==> src/rtl/music_pkg.sv <==
// rtl/music_pkg.sv - shared note/song widths, rest code and sequencer states
package music_pkg;

  localparam int NOTE_W = 5;
  localparam int SONG_W = 2;
  localparam logic [NOTE_W-1:0] NOTE_REST = 5'd25;

  typedef enum logic [1:0] {
    IDLE,
    PLAY,
    SFX
  } state_t;

endpackage

==> src/rtl/tempo_ticker.sv <==
// rtl/tempo_ticker.sv - free-running step divider, tick on the last count
module tempo_ticker #(
  parameter int TICK_DIV = 10_000_000
) (
  input  logic clk,
  input  logic rst_n,
  input  logic clr,
  output logic tick
);

  localparam int CW = (TICK_DIV > 2) ? $clog2(TICK_DIV) : 1;
  localparam logic [CW-1:0] LAST = CW'(TICK_DIV - 1);

  logic [CW-1:0] cnt;

  assign tick = (cnt == LAST);

  always_ff @(posedge clk) begin
    if (!rst_n || clr) begin
      cnt <= '0;
    end else if (tick) begin
      cnt <= '0;
    end else begin
      cnt <= cnt + 1'b1;
    end
  end

endmodule

==> src/rtl/song_sequencer.sv <==
// rtl/song_sequencer.sv - song stepper with one-shot SFX pre-emption and resume
module song_sequencer
  import music_pkg::*;
#(
  parameter int TICK_DIV = 10_000_000,
  parameter int SONG_LEN = 112,
  parameter int ADDR_W   = 7
) (
  input  logic              clk,
  input  logic              rst_n,
  input  logic              play,
  input  logic              stop,
  input  logic [SONG_W-1:0] song_sel,
  input  logic              loop,
  input  logic              sfx_req,
  input  logic [NOTE_W-1:0] sfx_note,
  input  logic [7:0]        sfx_len,
  output logic [SONG_W-1:0] rom_song,
  output logic [ADDR_W-1:0] rom_addr,
  input  logic [NOTE_W-1:0] rom_data,
  output logic [NOTE_W-1:0] note_out,
  output logic              playing,
  output logic              sfx_busy,
  output logic              song_done
);

  localparam logic [ADDR_W-1:0] LAST_STEP = ADDR_W'(SONG_LEN - 1);

  state_t              state, state_nx;
  state_t              resume, resume_nx;
  logic [ADDR_W-1:0]   addr_nx;
  logic [SONG_W-1:0]   song_nx;
  logic                loop_q, loop_nx;
  logic [NOTE_W-1:0]   sfx_note_q, sfx_note_nx;
  logic [7:0]          remaining, remaining_nx;
  logic [NOTE_W-1:0]   note_nx;
  logic                done_nx;
  logic                restart;
  logic                tick;
  logic                clr;

  // Any state change, and a play restart inside PLAY, starts a fresh step.
  assign clr = (state_nx != state) || restart;

  tempo_ticker #(.TICK_DIV(TICK_DIV)) u_ticker (
    .clk  (clk),
    .rst_n(rst_n),
    .clr  (clr),
    .tick (tick)
  );

  assign playing  = (state == PLAY) || ((state == SFX) && (resume == PLAY));
  assign sfx_busy = (state == SFX);

  always_ff @(posedge clk) begin
    if (!rst_n) begin
      state      <= IDLE;
      resume     <= IDLE;
      rom_addr   <= '0;
      rom_song   <= '0;
      loop_q     <= 1'b0;
      sfx_note_q <= '0;
      remaining  <= '0;
      note_out   <= NOTE_REST;
      song_done  <= 1'b0;
    end else begin
      state      <= state_nx;
      resume     <= resume_nx;
      rom_addr   <= addr_nx;
      rom_song   <= song_nx;
      loop_q     <= loop_nx;
      sfx_note_q <= sfx_note_nx;
      remaining  <= remaining_nx;
      note_out   <= note_nx;
      song_done  <= done_nx;
    end
  end

  always_comb begin
    state_nx     = state;
    resume_nx    = resume;
    addr_nx      = rom_addr;
    song_nx      = rom_song;
    loop_nx      = loop_q;
    sfx_note_nx  = sfx_note_q;
    remaining_nx = remaining;
    done_nx      = 1'b0;
    restart      = 1'b0;

    case (state)
      PLAY:    note_nx = rom_data;
      SFX:     note_nx = sfx_note_q;
      default: note_nx = NOTE_REST;
    endcase

    if (stop) begin
      state_nx = IDLE;
      addr_nx  = '0;
      note_nx  = NOTE_REST;
    end else if (state == SFX) begin
      if (play) begin
        song_nx   = song_sel;
        loop_nx   = loop;
        addr_nx   = '0;
        resume_nx = PLAY;
      end
      if (tick) begin
        remaining_nx = remaining - 8'd1;
        if (remaining == 8'd1) state_nx = resume_nx;
      end
    end else begin
      if (play) begin
        song_nx = song_sel;
        loop_nx = loop;
        addr_nx = '0;
      end
      // SFX wins over play; a simultaneous play only sets up the resume target.
      if (sfx_req) begin
        state_nx     = SFX;
        resume_nx    = (play || state == PLAY) ? PLAY : IDLE;
        sfx_note_nx  = sfx_note;
        remaining_nx = (sfx_len == 8'd0) ? 8'd1 : sfx_len;
      end else if (play) begin
        state_nx = PLAY;
        restart  = 1'b1;
      end else if (state == PLAY && tick) begin
        if (rom_addr != LAST_STEP) begin
          addr_nx = rom_addr + 1'b1;
        end else begin
          addr_nx = '0;
          if (!loop_q) begin
            state_nx = IDLE;
            done_nx  = 1'b1;
          end
        end
      end
    end
  end

endmodule

==> config.mk <==
export PLATFORM = ihp-sg13g2
export DESIGN_NAME = song_sequencer
export DESIGN_NICKNAME = d
export VERILOG_FILES = /design/src/rtl/music_pkg.sv /design/src/rtl/tempo_ticker.sv /design/src/rtl/song_sequencer.sv
export SDC_FILE = /design/constraint.sdc
export NUM_CORES = 1
export LEC_CHECK = 0
export BUFFER_PORTS_ARGS = -buffer_cell sg13g2_buf_4
export CORE_MARGIN = 20
export CORE_UTILIZATION = 60
export DETAILED_ROUTE_END_ITERATION = 6
export PLACE_DENSITY = 0.89
export SKIP_CTS_REPAIR_TIMING = 1
export SLEW_MARGIN = 20
export SYNTH_ARGS = -nofsm -noshare
export SYNTH_HDL_FRONTEND = slang
export SYNTH_SLANG_ARGS = --single-unit
==> constraint.sdc <==
create_clock -name clk -period 3 [get_ports clk]
set_input_delay 0.45 -clock clk [delete_from_list [all_inputs] [get_ports clk]]
set_output_delay 0.45 -clock clk [all_outputs]
set_load 0.02 [all_outputs]
==> results.tsv, run 1 <==
stage	metric	value	unit
routing	drc_errors	0	
run	maxCapViolCount	0	
power_and_ir_drop	power.leakage	0.1781	uW
timing	relSlewSlack	79.99	%
floorplanning	core	9163	um^2
floorplanning	taps	0	
routing	drt_pass1_iterations	4	
placement	port_buffers	42	
setup_path	worst-path-buf-inv	3	
logic_synthesis	yosysTopAreaCell	dfrbpq_1	
setup_path	crit_chain	nand2b_1 -> inv_1 -> buf_1 -> buf_4	
setup_path	cp-start-kind	flip-flop	
floorplanning	die_area	18880	um^2
clock_network	cts-root-buf	buf_4	
global_routing	grt_pass1_wl	17.42	mm
setup_path	crit_fanout	7	
global_routing	antenna_found_initial	0	
power_and_ir_drop	power_density	252.9	nW/um^2
cells_and_area	diodes	0	
logic_synthesis	synth_cell_types	32	
clock_network	cts_made_buffers	17	
timing	tightest_slew	0.5017	ns
logic_synthesis	yosysTopAreaCellShare	49.05	%
timing	drv_slew	0	
hold_path	worst_hold_path_type	input pin to flip-flop	
placement	dp_hpwl	8.209	mm
routing	metal3_length	4.129	mm
logic_synthesis	syn_area	5694	um^2
cells_and_area	final_cell_mix	dfrbpq_1, tiehi, nor2_1	
cells_and_area	layout-drive-gt1-share	13.18	%
timing	setup_violations	0	
logic_synthesis	ys_dominant_reg_cell	dfrbpq_1	
timing	rsz0062_at_grt	no	
setup_path	worstSetupPathType	flip-flop to output pin	
clock_network	clk-insertion-delay-late	0.33	ns
setup_path	critPathArrivalTime	1.26	ns
placement	routabilityCongestion	0.5209	
routing	drt-total-wl	10.78	mm
timing	hold_ws	0.2935	ns
clock_network	cts_buffer_depth	2	
setup_path	end_kind	output pin	
timing	fin_crit_sh	57.08	%
floorplanning	die_y	137.4	um
clock_network	clk_pin_slew_worst_paths	0.03	ns
logic_synthesis	synth.avg_cell_area	15.82	um^2
power_and_ir_drop	peakVddDrop	3.652	mV
timing	fmax	584.0	MHz
floorplanning	rows	25	
outcome	status	finished, violations left	
logic_synthesis	yosys_warnings	1	
timing	drv_fanout	1	
setup_path	crit_family	buffers and inverters	
timing	fin_crit	1.712	ns
clock_network	cts_max_level	4	
global_routing	first_global_vias	2747	
routing	wire_per_inst	22.55	um
clock_network	tritoncts	done	
logic_synthesis	synth-seq-area-share	49.05	%
routing	wl_metal4	587	um
cells_and_area	fin_util	76.91	%
outcome	violations	fanout limit	
clock_network	numClockSinks	57	
timing	final-hold-violation-count	0	
routing	avgViaCountPerCell	5.996	
global_routing	grt_max_degree	17	
timing	finalSetupTns	0	ns
routing	antenna_left	0	
global_routing	grtUsageTotal	8.140	%
cells_and_area	area_delta_synth_final	23.77	%
cells_and_area	fillCellCount	383	
logic_synthesis	synth_area_leaders	dfrbpq_1, nor2_1, nand2_1	
global_routing	grt-ovfl-total	0	
floorplanning	io_pins	43	
logic_synthesis	synthCells	360	
floorplanning	dieWidth	137.4	um
cells_and_area	fin_nets	499	
routing	drt_iter0_drc	212	
setup_path	slowest_stage	dfrbpq_1	
floorplanning	start_util	62.14	%
timing	skew	0.002885	ns
routing	vias	2866	
setup_path	slowest_delay	0.26	ns
logic_synthesis	ys_ff_latch	57	
routing	wl_metal2	6.063	mm
setup_path	cp.required	2.55	ns
[cells in the mapped netlist, types with 6 or more instances]
master / n
nand4_1: 9
a21oi_1: 28
buf_1: 7
dfrbpq_1: 57
a22oi_1: 6
inv_1: 10
o21ai_1: 31
and4_1: 7
a21o_1: 6
xor2_1: 17
nand2b_1: 8
nor4_1: 8
xnor2_1: 6
buf_2: 8
nand2_1: 45
nor3_1: 6
nor2_1: 51
nand3_1: 15
[routing by layer]
metal / up-vias / part of all wire (%) / GRT usage (%)
Metal5: - / 0 / 0
Metal3: 117 / 38 / 11.06
Metal4: 0 / 5.4 / 0.2452
Metal1: 1466 / - / -
Metal2: 1283 / 56 / 22.81
[final timing paths]
kind | startpoint | end | slack (ns) | cells after the start
max | state[1] | sfx_busy | 1.29 | 4
max reg2reg | state[1] | remaining[7] | 1.36 | 6
min | song_sel[1] | rom_song[1] | 0.29 | 3
min reg2reg | resume[1] | resume[1] | 0.30 | 2
[logic make-up after synthesis]
group                     count (synthesis)  synth area share (%)
AOI/OAI and AO/OA                        74                 12.65
xor gates and xnor gates                 23                 5.864
buffers and inverters                    29                 4.493
DFF                                      57                 49.05
muxes                                     2                0.6374
other                                     1                0.1275
and+or+nand+nor                         174                 27.18
[stage by stage]
stage | instance area [um^2] | setup WS, ns | total power, uW | instances
2_1_floorplan | 6100 | 1.681 | 1120 | 416
3_3_place_gp | 6617 | 1.418 | 1153 | 454
3_5_place_dp | 6617 | 1.358 | 1156 | 454
4_1_cts | 7047 | 1.285 | 1790 | 478
5_1_grt | 7047 | 1.152 | 1837 | 478
6_report | 7047 | 1.288 | 1782 | 478
[state kept, by name (all words and copies together), names as in the netlist]
register / flops
remaining: 8
resume: 2
sfx_note_q: 5
loop_q: 1
song_done: 1
rom_addr: 7
u_ticker.cnt: 24
rom_song: 2
state: 2
note_out: 5
[worst min-delay path, cell delays in order]
cell     delay (ns)
buf_4          0.06
nand2_1        0.03
a21oi_1        0.05
[final cells by class]
cell class	count	area [um^2]	area share, %
sequential	57	2792	39.62
tie	57	413.7	5.870
timing repair buffer	56	711.2	10.09
multi-input combinational	273	2638	37.44
clock inverter	7	38.10	0.5407
clock buffer	17	391.9	5.561
inverter	11	61.69	0.8754
[power by group]
group          switching (uW)  internal, uW
registers                8.84          1040
logic                    58.1          41.3
clock network             224           407
Power figures use the tool's default switching activity.
==> inputs of run 2 (changes only) <==
CORE_UTILIZATION = 58   (was 60)
PLACE_DENSITY = 0.87   (was 0.89)
clock period = 1.8 ns   (was 3 ns; I/O delays follow)
==> run 2 against run 1 <==
Compared with the run above:
- the run still ends with fanout limit unresolved
- clock-buffer cell count unchanged
- total power increased by 67%
- first-iteration DRC count decreased by 3.8%
- critical endpoint is now remaining[7]
- largest cell class unchanged
- largest power group unchanged
==> results.tsv, run 2 (synthesis gave the netlist of run 1 again) <==
stage	metric	value	unit
routing	avgViaCountPerCell	5.711	
routing	wl_metal4	441	um
cells_and_area	layout-drive-gt1-share	13.10	%
cells_and_area	area_delta_synth_final	24.16	%
timing	fmax	644.3	MHz
setup_path	crit_path_frequent_cell	nand4_1	
floorplanning	dieWidth	139.1	um
placement	port_buffers	42	
timing	rsz0062_at_grt	no	
routing	drt_iter0_drc	204	
floorplanning	start_util	60.93	%
global_routing	grtUsageTotal	7.516	%
timing	finalWorstSetupSlack	0.2478	ns
setup_path	critPathArrivalTime	1.77	ns
timing	drv_fanout	1	
clock_network	numClockSinks	57	
cells_and_area	diodes	0	
placement	dp_cells	457	
setup_path	slowest_stage	nand4_1	
timing	finalSetupTns	0	ns
floorplanning	die_area	19340	um^2
routing	drt_pass1_iterations	6	
routing	drt-total-wl	10.18	mm
timing	drv_slew	0	
timing	fin_crit	1.552	ns
global_routing	grt_pass1_wl	16.32	mm
hold_path	worst_hold_path_type	input pin to flip-flop	
clock_network	cts_buffer_depth	2	
setup_path	worstSetupPathType	flip-flop to flip-flop	
setup_path	cp-start-kind	flip-flop	
clock_network	clk_pin_slew_worst_paths	0.03	ns
timing	setup_violations	0	
global_routing	first_global_vias	2673	
routing	wire_per_inst	21.16	um
cells_and_area	stdcell_count	481	
run	maxCapViolCount	0	
timing	fin_crit_sh	86.23	%
clock_network	cts_made_buffers	17	
setup_path	cp.required	2.02	ns
power_and_ir_drop	peakVddDrop	3.477	mV
cells_and_area	stdcell_area	7069	um^2
routing	antenna_left	0	
setup_path	slowest_delay	0.40	ns
power_and_ir_drop	power_density	420.5	nW/um^2
placement	dp_hpwl	7.760	mm
clock_network	clk-insertion-delay-late	0.33	ns
floorplanning	taps	0	
timing	final-hold-violation-count	0	
timing	relSlewSlack	84.11	%
outcome	violations	fanout limit	
cells_and_area	largest_reg_flops	24	
placement	dpl_cell_area	6639	um^2
routing	vias	2747	
placement	routabilityCongestion	0.4998	
floorplanning	die_y	139.1	um
floorplanning	rows	25	
routing	drc_errors	0	
routing	top_layer	Metal5	
setup_path	crit_chain	nand4_1 -> nor3_2 -> nand4_1 -> a221oi_1 -> a21o_1	
cells_and_area	regMostFlops	u_ticker.cnt	
clock_network	tritoncts	done	
global_routing	antenna_found_initial	0	
cells_and_area	fin_nets	502	
clock_network	cts-root-buf	buf_4	
timing	tightest_slew	0.3983	ns
power_and_ir_drop	power.leakage	0.1844	uW
setup_path	end_kind	flip-flop	
setup_path	crit_family	simple AND/OR/NAND/NOR gates	
cells_and_area	final_cell_mix	dfrbpq_1, tiehi, nor2_1	
routing	metal3_length	4.249	mm
floorplanning	io_pins	43	
placement	pre_cts_ws	0.2777	ns
outcome	status	finished, violations left	
timing	hold_ws	0.1126	ns
setup_path	crit_fanout	7	
global_routing	grt-ovfl-total	0	
timing	skew	0.004394	ns
routing	wl_metal2	5.472	mm
cells_and_area	top_regs	u_ticker.cnt x24, remaining x8, rom_addr x7	
floorplanning	core	9344	um^2
setup_path	worst-path-buf-inv	0	
clock_network	cts_max_level	4	
global_routing	grt_max_degree	17	
-- run 2: cell count changes in the layout (fill, tap and decap cells not counted), sizes merged --
cell,change
buf,+3
-- run 2: per-layer routing --
layer   GRT usage [%]  up-vias
Metal3          11.14       72
Metal4              0        2
Metal2          20.03     1202
Metal1              -     1471
Metal5              0        -
-- run 2: final cells by class --
type	count	area (um^2)
tie cells	57	413.7
inverters	11	61.69
multi-input cells	273	2638
flip-flops and latches	57	2792
clock inverters	7	38.10
repair buffers	59	733.0
fillers	415	2275
clock buffers	17	391.9
-- run 2: final timing paths --
check | end | startpoint | depth (start not counted) | slack (ns)
hold / removal | rom_song[1] | song_sel[1] | 3 | 0.11
setup reg to reg | remaining[7] | u_ticker.cnt[0] | 5 | 0.25
setup / recovery | remaining[7] | u_ticker.cnt[0] | 5 | 0.25
hold reg to reg | resume[1] | resume[1] | 2 | 0.30
-- run 2: per-stage QoR --
stage | total power (uW) | utilization, %
2_1_floorplan | 1867 | -
3_3_place_gp | 1923 | 71.05
3_5_place_dp | 1927 | 71.05
4_1_cts | 2986 | 75.65
5_1_grt | 3065 | 75.65
6_report | 2972 | 75.65
-- run 2: report_power, final --
part | internal, uW | switching, uW
clock network | 680 | 375
registers | 1740 | 13.8
logic | 69.6 | 96.4
-- run 2: tightest hold or removal path, stage by stage --
cell	delay [ns]
buf_4	0.06
nand2_1	0.03
a21oi_1	0.05
==> inputs of run 3 (changes only) <==
CELL_PAD_IN_SITES_DETAIL_PLACEMENT = 2   (was not set)
CELL_PAD_IN_SITES_GLOBAL_PLACEMENT = 2   (was not set)
CORE_UTILIZATION = 38   (was 58)
PLACE_DENSITY = 0.86   (was 0.87)
SKIP_LAST_GASP = 1   (was not set)
==> run 3 against run 2 <==
Compared with the run above:
- the run still ends with fanout limit unresolved
- clock power hardly changed
- worst hold slack worse by 0.0050 ns
- largest cell class unchanged
- non-clock buffer count rose by 2
- global-route usage fell by 0.38 points
==> results.tsv, run 3 (synthesis gave the netlist of run 1 again) <==
stage	metric	value	unit
routing	drt-total-wl	13.15	mm
routing	drt_pass1_iterations	4	
setup_path	critical_path.startpoint	state[1]	
timing	rsz0062_at_grt	no	
timing	skew	0.004048	ns
outcome	status	finished, violations left	
cells_and_area	final_cell_mix	dfrbpq_1, tiehi, nor2_1	
timing	tightest_slew	0.3456	ns
clock_network	clk_pin_slew_worst_paths	0.03	ns
floorplanning	die_area	26380	um^2
clock_network	cts_max_level	4	
global_routing	grt_pass1_wl	21.12	mm
floorplanning	rows	31	
global_routing	antenna_found_initial	0	
routing	drt_iter0_drc	177	
clock_network	cts_buffer_depth	2	
routing	wire_per_inst	27.22	um
clock_network	cts_made_buffers	17	
timing	final-hold-violation-count	0	
power_and_ir_drop	peakVddDrop	8.449	mV
setup_path	reg2reg_to	remaining[6]	
routing	vias	2789	
timing	finalWorstSetupSlack	0.2796	ns
placement	dp_hpwl	10.04	mm
hold_path	worst_hold_path_type	input pin to flip-flop	
setup_path	crit_fanout	8	
floorplanning	io_pins	43	
global_routing	grt_util_metal3	9.938	%
floorplanning	die_y	162.4	um
cells_and_area	layout-drive-gt1-share	13.04	%
hold_path	worst_hold_path.endpoint	rom_song[1]	
cells_and_area	largest_reg_flops	24	
setup_path	critPathArrivalTime	1.25	ns
setup_path	cp.required	1.53	ns
global_routing	grtUsageTotal	7.140	%
timing	fin_crit	1.520	ns
placement	routabilityCongestion	0.4774	
timing	fin_crit_sh	84.47	%
setup_path	worstSetupPathType	flip-flop to output pin	
global_routing	busiest_layer	Metal2	
routing	antenna_left	0	
power_and_ir_drop	power_density	424.0	nW/um^2
placement	pre_cts_ws	0.3328	ns
cells_and_area	fin_util	49.58	%
clock_network	clk-insertion-delay-late	0.33	ns
global_routing	grt_max_degree	17	
cells_and_area	diodes	0	
timing	setup_violations	0	
run	maxCapViolCount	0	
floorplanning	start_util	39.85	%
global_routing	grt-ovfl-total	0	
power_and_ir_drop	power.leakage	0.4702	uW
clock_network	numClockSinks	57	
floorplanning	core	14290	um^2
routing	avgViaCountPerCell	5.774	
global_routing	metal4_usage	0	%
setup_path	r2r_cells	5	
cells_and_area	area_delta_synth_final	24.41	%
global_routing	first_global_vias	3017	
timing	drv_fanout	1	
timing	finalSetupTns	0	ns
clock_network	tritoncts	done	
hold_path	worstHoldStart	song_sel[1]	
hold_path	hold_depth	3	
floorplanning	dieWidth	162.4	um
cells_and_area	top_regs	u_ticker.cnt x24, remaining x8, rom_addr x7	
power_and_ir_drop	power.total	3003	uW
timing	fmax	657.7	MHz
setup_path	end_kind	output pin	
setup_path	cp-start-kind	flip-flop	
clock_network	cts-root-buf	buf_4	
cells_and_area	regMostFlops	u_ticker.cnt	
setup_path	rrSetupSlack	0.32	ns
outcome	violations	fanout limit	
routing	drc_errors	0	
placement	port_buffers	42	
global_routing	grtUsagemetal2	19.84	%
setup_path	timing.rr.start	u_ticker.cnt[0]	
floorplanning	taps	0	
timing	relSlewSlack	86.22	%
timing	drv_slew	0	
cells_and_area	fin_nets	504	
## run 3: cell count changes in the layout (fill, tap and decap cells not counted)
cell / change
buf_1: +2
## run 3: layer usage
metal	part of all wire, %	wire, um
Metal2	59	7797
Metal5	0	0
Metal4	0.68	89
Metal3	40	5261
## run 3: metrics by stage
step | hold WS [ns] | cell area (um^2) | cells
after floorplan | 0.2565 | 6100 | 416
after global placement | 0.2814 | 6653 | 459
after detailed placement | 0.2833 | 6653 | 459
after CTS | 0.09529 | 7083 | 483
after global routing | 0.08517 | 7083 | 483
final | 0.1076 | 7083 | 483
## run 3: how the worst max path moves through the flow
stage / to / depth (start not counted)
3_3_place_gp: remaining[6] / 5
2_1_floorplan: remaining[6] / 6
3_5_place_dp: u_ticker.cnt[2] / 6
4_1_cts: playing / 4
5_1_grt: playing / 4
6_report: playing / 4
## run 3: area by class of cell
| class | instances | area (um^2) |
|---|---|---|
| fillers | 937 | 7203 |
| clock buffers | 17 | 391.9 |
| inverters | 11 | 61.69 |
| clock inverters | 7 | 38.10 |
| tie cells | 57 | 413.7 |
| multi-input cells | 273 | 2638 |
| flip-flops and latches | 57 | 2792 |
| repair buffers | 61 | 747.5 |
## run 3: worst max-delay path, stage by stage (launching register included)
cell and delay, ns:
dfrbpq_1 0.26, nand2b_1 0.17, buf_1 0.20, o21ai_1 0.15, buf_4 0.14
## run 3: power breakdown
part           internal [uW]  switching, uW
clock                    680            397
sequential              1740           14.5
combinational           69.8            105
